`src/rtl/mem_arb_pkg.sv`:
```
// Shared types and constants for the instruction/data memory arbiter.
package mem_arb_pkg;

  localparam int unsigned BYTE_BITS = 8;
  localparam int unsigned STREAK_W  = 2;
  localparam logic [STREAK_W-1:0] STREAK_MAX = 2'd2;

  typedef enum logic [1:0] {
    IDLE    = 2'd0,
    SERVE_I = 2'd1,
    SERVE_D = 2'd2,
    RESP    = 2'd3
  } state_e;

endpackage

```
`src/rtl/mem_arbiter.sv`:
```
// Arbitrates instruction-fetch and data ports onto one single-port memory,
// favouring data but granting a fetch after two data wins while it waits.
module mem_arbiter
  import mem_arb_pkg::*;
#(
  parameter int unsigned ADDR_W = 32,
  parameter int unsigned DATA_W = 32,
  localparam int unsigned BE_W  = DATA_W / BYTE_BITS
) (
  input  logic              clk,
  input  logic              rst,
  input  logic              i_req,
  input  logic [ADDR_W-1:0] i_addr,
  output logic [DATA_W-1:0] i_rdata,
  output logic              i_ack,
  input  logic              d_req,
  input  logic              d_we,
  input  logic [ADDR_W-1:0] d_addr,
  input  logic [DATA_W-1:0] d_wdata,
  input  logic [BE_W-1:0]   d_be,
  output logic [DATA_W-1:0] d_rdata,
  output logic              d_ack,
  output logic              m_req,
  output logic              m_we,
  output logic [ADDR_W-1:0] m_addr,
  output logic [DATA_W-1:0] m_wdata,
  output logic [BE_W-1:0]   m_be,
  input  logic [DATA_W-1:0] m_rdata,
  input  logic              m_ready,
  output logic              stall
);

  state_e              state_q, state_d;
  logic [STREAK_W-1:0] streak_q, streak_d;
  logic                sel_d_q, sel_d_d;
  logic                we_q, we_d;
  logic [ADDR_W-1:0]   addr_q, addr_d;
  logic [DATA_W-1:0]   wdata_q, wdata_d;
  logic [BE_W-1:0]     be_q, be_d;
  logic                m_req_q, m_req_d;
  logic                m_we_q, m_we_d;
  logic                i_ack_q, i_ack_d;
  logic                d_ack_q, d_ack_d;
  logic [DATA_W-1:0]   i_rdata_q, i_rdata_d;
  logic [DATA_W-1:0]   d_rdata_q, d_rdata_d;

  // State register
  always_ff @(posedge clk or posedge rst) begin
    if (rst) begin
      state_q <= IDLE;
    end else begin
      state_q <= state_d;
    end
  end

  // Next-state, grant decision, payload latch and response capture
  always_comb begin
    state_d   = state_q;
    streak_d  = streak_q;
    sel_d_d   = sel_d_q;
    we_d      = we_q;
    addr_d    = addr_q;
    wdata_d   = wdata_q;
    be_d      = be_q;
    m_req_d   = 1'b0;
    m_we_d    = 1'b0;
    i_ack_d   = 1'b0;
    d_ack_d   = 1'b0;
    i_rdata_d = i_rdata_q;
    d_rdata_d = d_rdata_q;

    unique case (state_q)
      IDLE: begin
        if (d_req && (!i_req || (streak_q != STREAK_MAX))) begin
          state_d = SERVE_D;
          sel_d_d = 1'b1;
          we_d    = d_we;
          addr_d  = d_addr;
          wdata_d = d_wdata;
          be_d    = d_be;
          m_req_d = 1'b1;
          m_we_d  = d_we;
          // A waiting fetch here implies streak is below its ceiling
          if (i_req) begin
            streak_d = streak_q + STREAK_W'(1);
          end
        end else if (i_req) begin
          state_d  = SERVE_I;
          sel_d_d  = 1'b0;
          we_d     = 1'b0;
          addr_d   = i_addr;
          wdata_d  = '0;
          be_d     = '0;
          m_req_d  = 1'b1;
          streak_d = '0;
        end
      end
      SERVE_I, SERVE_D: begin
        if (m_ready) begin
          state_d = RESP;
          i_ack_d = ~sel_d_q;
          d_ack_d = sel_d_q;
          if (!sel_d_q) begin
            i_rdata_d = m_rdata;
          end else if (!we_q) begin
            d_rdata_d = m_rdata;
          end
        end else begin
          m_req_d = 1'b1;
          m_we_d  = we_q;
        end
      end
      RESP: begin
        state_d = IDLE;
      end
      default: begin
        state_d = IDLE;
      end
    endcase
  end

  // Datapath and output registers
  always_ff @(posedge clk or posedge rst) begin
    if (rst) begin
      streak_q  <= '0;
      sel_d_q   <= 1'b0;
      we_q      <= 1'b0;
      addr_q    <= '0;
      wdata_q   <= '0;
      be_q      <= '0;
      m_req_q   <= 1'b0;
      m_we_q    <= 1'b0;
      i_ack_q   <= 1'b0;
      d_ack_q   <= 1'b0;
      i_rdata_q <= '0;
      d_rdata_q <= '0;
    end else begin
      streak_q  <= streak_d;
      sel_d_q   <= sel_d_d;
      we_q      <= we_d;
      addr_q    <= addr_d;
      wdata_q   <= wdata_d;
      be_q      <= be_d;
      m_req_q   <= m_req_d;
      m_we_q    <= m_we_d;
      i_ack_q   <= i_ack_d;
      d_ack_q   <= d_ack_d;
      i_rdata_q <= i_rdata_d;
      d_rdata_q <= d_rdata_d;
    end
  end

  assign m_req   = m_req_q;
  assign m_we    = m_we_q;
  assign m_addr  = addr_q;
  assign m_wdata = wdata_q;
  assign m_be    = be_q;
  assign i_ack   = i_ack_q;
  assign d_ack   = d_ack_q;
  assign i_rdata = i_rdata_q;
  assign d_rdata = d_rdata_q;
  assign stall   = (i_req & ~i_ack_q) | (d_req & ~d_ack_q);

endmodule

```
`config.mk`:
```
export PLATFORM = ihp-sg13g2
export DESIGN_NAME = mem_arbiter
export DESIGN_NICKNAME = d
export VERILOG_FILES = /design/src/rtl/mem_arb_pkg.sv /design/src/rtl/mem_arbiter.sv
export SDC_FILE = /design/constraint.sdc
export NUM_CORES = 1
export LEC_CHECK = 0
export BUFFER_PORTS_ARGS = -buffer_cell sg13g2_buf_2
export CAP_MARGIN = 20
export CORE_ASPECT_RATIO = 0.9
export CORE_MARGIN = 22
export CORE_UTILIZATION = 37
export CTS_CLUSTER_DIAMETER = 30
export CTS_CLUSTER_SIZE = 7
export DETAILED_ROUTE_END_ITERATION = 8
export GPL_ROUTABILITY_DRIVEN = 0
export HOLD_SLACK_MARGIN = 0.05
export MAX_ROUTING_LAYER = Metal4
export PLACE_DENSITY = 0.66
export SETUP_SLACK_MARGIN = 0.2
export SYNTH_ARGS = -nofsm -noshare
export SYNTH_HDL_FRONTEND = slang
export SYNTH_SLANG_ARGS = --single-unit
```
`constraint.sdc`:
```
create_clock -name clk -period 3.6 [get_ports clk]
set_clock_uncertainty 0.1 [all_clocks]
set_input_delay 0.72 -clock clk [delete_from_list [all_inputs] [get_ports clk]]
set_output_delay 0.72 -clock clk [all_outputs]
set_load 0.02 [all_outputs]
```
==> results.txt <==
----------------------------------------------------
[Worst setup path]
  Cell repeated most along the worst path ... buf_2
  Crit-path max cell delay ... around 0.2 ns
  WP buf/inv ... 3
  Signal arrival time at the worst endpoint ... 1.33 ns
  Dominant delay contributor by cell family on the critical path ... buffers and inverters
  Nature of the critical path startpoint ... primary input
  Crit Path Category ... in2out
  Cell Chain, Critical Path ... buf_2 -> buf_1 -> nand2b_1 -> o21ai_1 -> buf_2
  Required time of the critical path ... ~2.8 ns
  Critical-path maximum fanout ... 8
  Critical path capture point type ... primary output
  Max stage delay cell, worst path ... buf_1

[Clocking]
  # Post-CTS Setup Buffers ... 0
  Sinks on Clock Net ... 142
  Total number of H-tree levels ... 5
  Clock tree root buffer cell ... buf_8
  CTS tree ... built
  TritonCTS Buffers ... 49
  Clock buffer depth ... 3
  Quantity of gates resized following cts ... 0
  CTS clk-pin slew, worst paths ... 0.02 ns
  Latest clock arrival within the worst-skew pair ... 0.37 ns
  CTS hold repair buffers ... 0

[Routing]
  Via density ... around 5.7
  WL per Instance ... 31.0 um
  Drt drc ... 0
  Iter 0 DRT Violations ... about 270
  Total routed wirelength ... slightly above 30,000 um
  Metal2 Wirelength ... 15,800 um
  Metal4 wirelength from detailed routing ... 495 um
  Via total after detailed routing ... around 5,600
  Routed length on Metal3 ... ~14,000 um
  Remaining antenna violation count after routing ... 0
  Detailed-routing iteration count for the pre-antenna-repair pass ... 4

[Global routing]
  Initial antenna violation count ... 0
  First-pass GRT wire length ... ~44,000 um
  Maximum number of pins on one net before global-route repair ... 17
  GRT Util Overall ... 11.1%
  Final global-route overflow total ... 0
  Number of global-route vias before repair ... 6,095

[Run status]
  Violations in the final reports ... max-fanout violations
  Run status ... finished with violations

[Die]
  Tap Count ... 0
  Total die area ... 49,600 um2
  Initial Util ... 37.7%
  Total core area ... 31,300 um2
  Site Rows ... between 40 and 50
  Die X-Extent ... 232 um
  Chip height ... around 210 um
  IO Pins ... about 280

[Cells and area]
  Antenna diode count ... 0
  Number of standard cells in the layout, taps in and fillers out ... 976
  Proportion of layout cells with a drive suffix above 1 ... 33.4%
  Most frequent cells in the layout ... 275 x buf_2, 142 x dfrbpq_1, 120 x inv_1
  Post-route cell area ... 16,000 um2
  Area Overhead vs Synth ... 35.5%
  Final layout net count ... 1,102
  Leading cell type in the layout, fill and taps excluded ... buf_2

[Job]
  Max-cap violations ... 0

[STA]
  Maximum clock frequency ... approximately 0.46 GHz
  Worst-margin pin slew ... 0.553 ns
  Max transition margin ... 77.9%
  Setup TNS after final layout ... 0 ns
  Final period utilization ... 59.8%
  Final setup vio count ... 0
  Max-fanout violation count ... 1
  Time the final worst path needs with I/O delays and setup ... 2.15 ns
  Final hold violations ... 0
  Unrepaired setup endpoints after global routing ... no
  Final max-slew violation count ... 0

[Yosys]
  Leading post-synthesis cells by cell area ... dfrbpq_1 59%, mux2_1 9.8%, inv_1 4.9%, a221oi_1 3.9%, o21ai_1 3.6%
  Total of warnings raised by yosys ... 1
  Mean cell area of the mapped netlist ... 19.5 um2
  Count of distinct cell types in the synthesized netlist ... 23
  Syn_nets ... approximately 740
  Flops & latches, synth ... 142
  Sequential-to-total area share from yosys stat ... between 50% and 60%
  Cell type contributing the most total cell area after synthesis ... dfrbpq_1
  Fraction of post-synthesis cell area in the top cell type by area ... 58.9%
  Netlist area before placement ... about 12,000 um2
  Cell count after synthesis ... 604

[Power]
  Worst supply voltage drop on vdd ... 7.76 mV
  Reported leakage power ... 1080 nW
  Total power divided by cell area ... 463 nW/um2
  Pwr Total ... around 0.0074 W

[Place]
  Number of placed instances with taps included ... 913
  HPWL after DPL ... 24,600 um
  Buffers added on ports ... 274
  Cell area after placement ... around 14,000 um2

[Hold path]
  Path category of the worst min-delay check ... reg2reg

----------------------------------------------------
## through the flow
step	hold slack, ns	worst slack (ns)	util, %
2_1_floorplan	0.175	1.33	-
3_3_place_gp	0.187	1.43	46.1
3_5_place_dp	0.189	1.41	46.1
4_1_cts	0.197	1.41	51.1
5_1_grt	0.204	1.35	51.1
6_report	0.195	1.45	51.1
## cell families (layout without fill, tap and decap cells)
kind of cell / count (synthesis) / in the layout / synth area share [%]
AND/OR/NAND/NOR: 88 / 88 / 7.44
flip-flops: 142 / 142 / 58.9
AO/OA/AOI/OAI: 145 / 145 / 14.1
XOR/XNOR: 1 / 1 / 0.123
buffers and inverters: 164 / 536 / 9.59
multiplexers: 64 / 64 / 9.84
## worst register-to-register path, stage delays in order (launching register included)
cell      delay [ns]
dfrbpq_1        0.25
xor2_1          0.23
nand4_1         0.52
buf_1           0.23
buf_1           0.21
mux2_1          0.19
## metal layers
layer | track usage (%) | up-vias | share of wire (%)
Metal1 | - | 2936 | -
Metal2 | 19.5 | 2578 | 52
Metal3 | 13.1 | 85 | 46
Metal4 | 0 | 0 | 1.6
Metal5 | - | - | 0
## synth_stat cells (all sizes together)
master	instances
nand3	2
nor2	1
or2	2
nand2	3
xor2	1
dfrbpq	142
a22oi	32
a21oi	2
a21o	32
buf	57
o21ai	47
nand4	38
mux2	64
and2	34
and3	1
a221oi	32
inv	107
nand3b	3
nand2b	2
nor2b	2
## cell type report
class / count / area, um2
Timing Repair Buffer: 366 / 3160
Fill cell: 1754 / 15300
Inverter: 107 / 584
Clock inverter: 14 / 76.2
Sequential cell: 142 / 6960
Multi-Input combinational cell: 298 / 3720
Clock buffer: 49 / 1500
## worst paths after layout
check	start	end	slack, ns	depth (start not counted)
max	d_req	stall	1.45	5
min	m_wdata[3]	m_wdata[3]	0.19	2
max reg2reg	state_q[0]	d_rdata[6]	1.75	5
min reg2reg	m_wdata[3]	m_wdata[3]	0.19	2
max in group asynchronous	rst	m_addr[16]	2.07	6
min in group asynchronous	rst	i_rdata[22]	0.50	2
## registers in the layout, indices dropped and copies added, names as in the netlist
| name | count |
|---|---|
| m_req | 1 |
| i_rdata | 32 |
| i_ack | 1 |
| sel_d_q | 1 |
| m_wdata | 32 |
| we_q | 1 |
| state_q | 2 |
| d_ack | 1 |
| streak_q | 2 |
| d_rdata | 32 |
| m_we | 1 |
| m_be | 4 |
| m_addr | 32 |
## power by group
part / switching [W] / internal, W
sequential: 0.000251 / 0.00317
clock: 0.000568 / 0.00133
combinational: 0.00118 / 0.000914
total: 0.00200 / 0.00541
(Power assumes the default switching activity.)
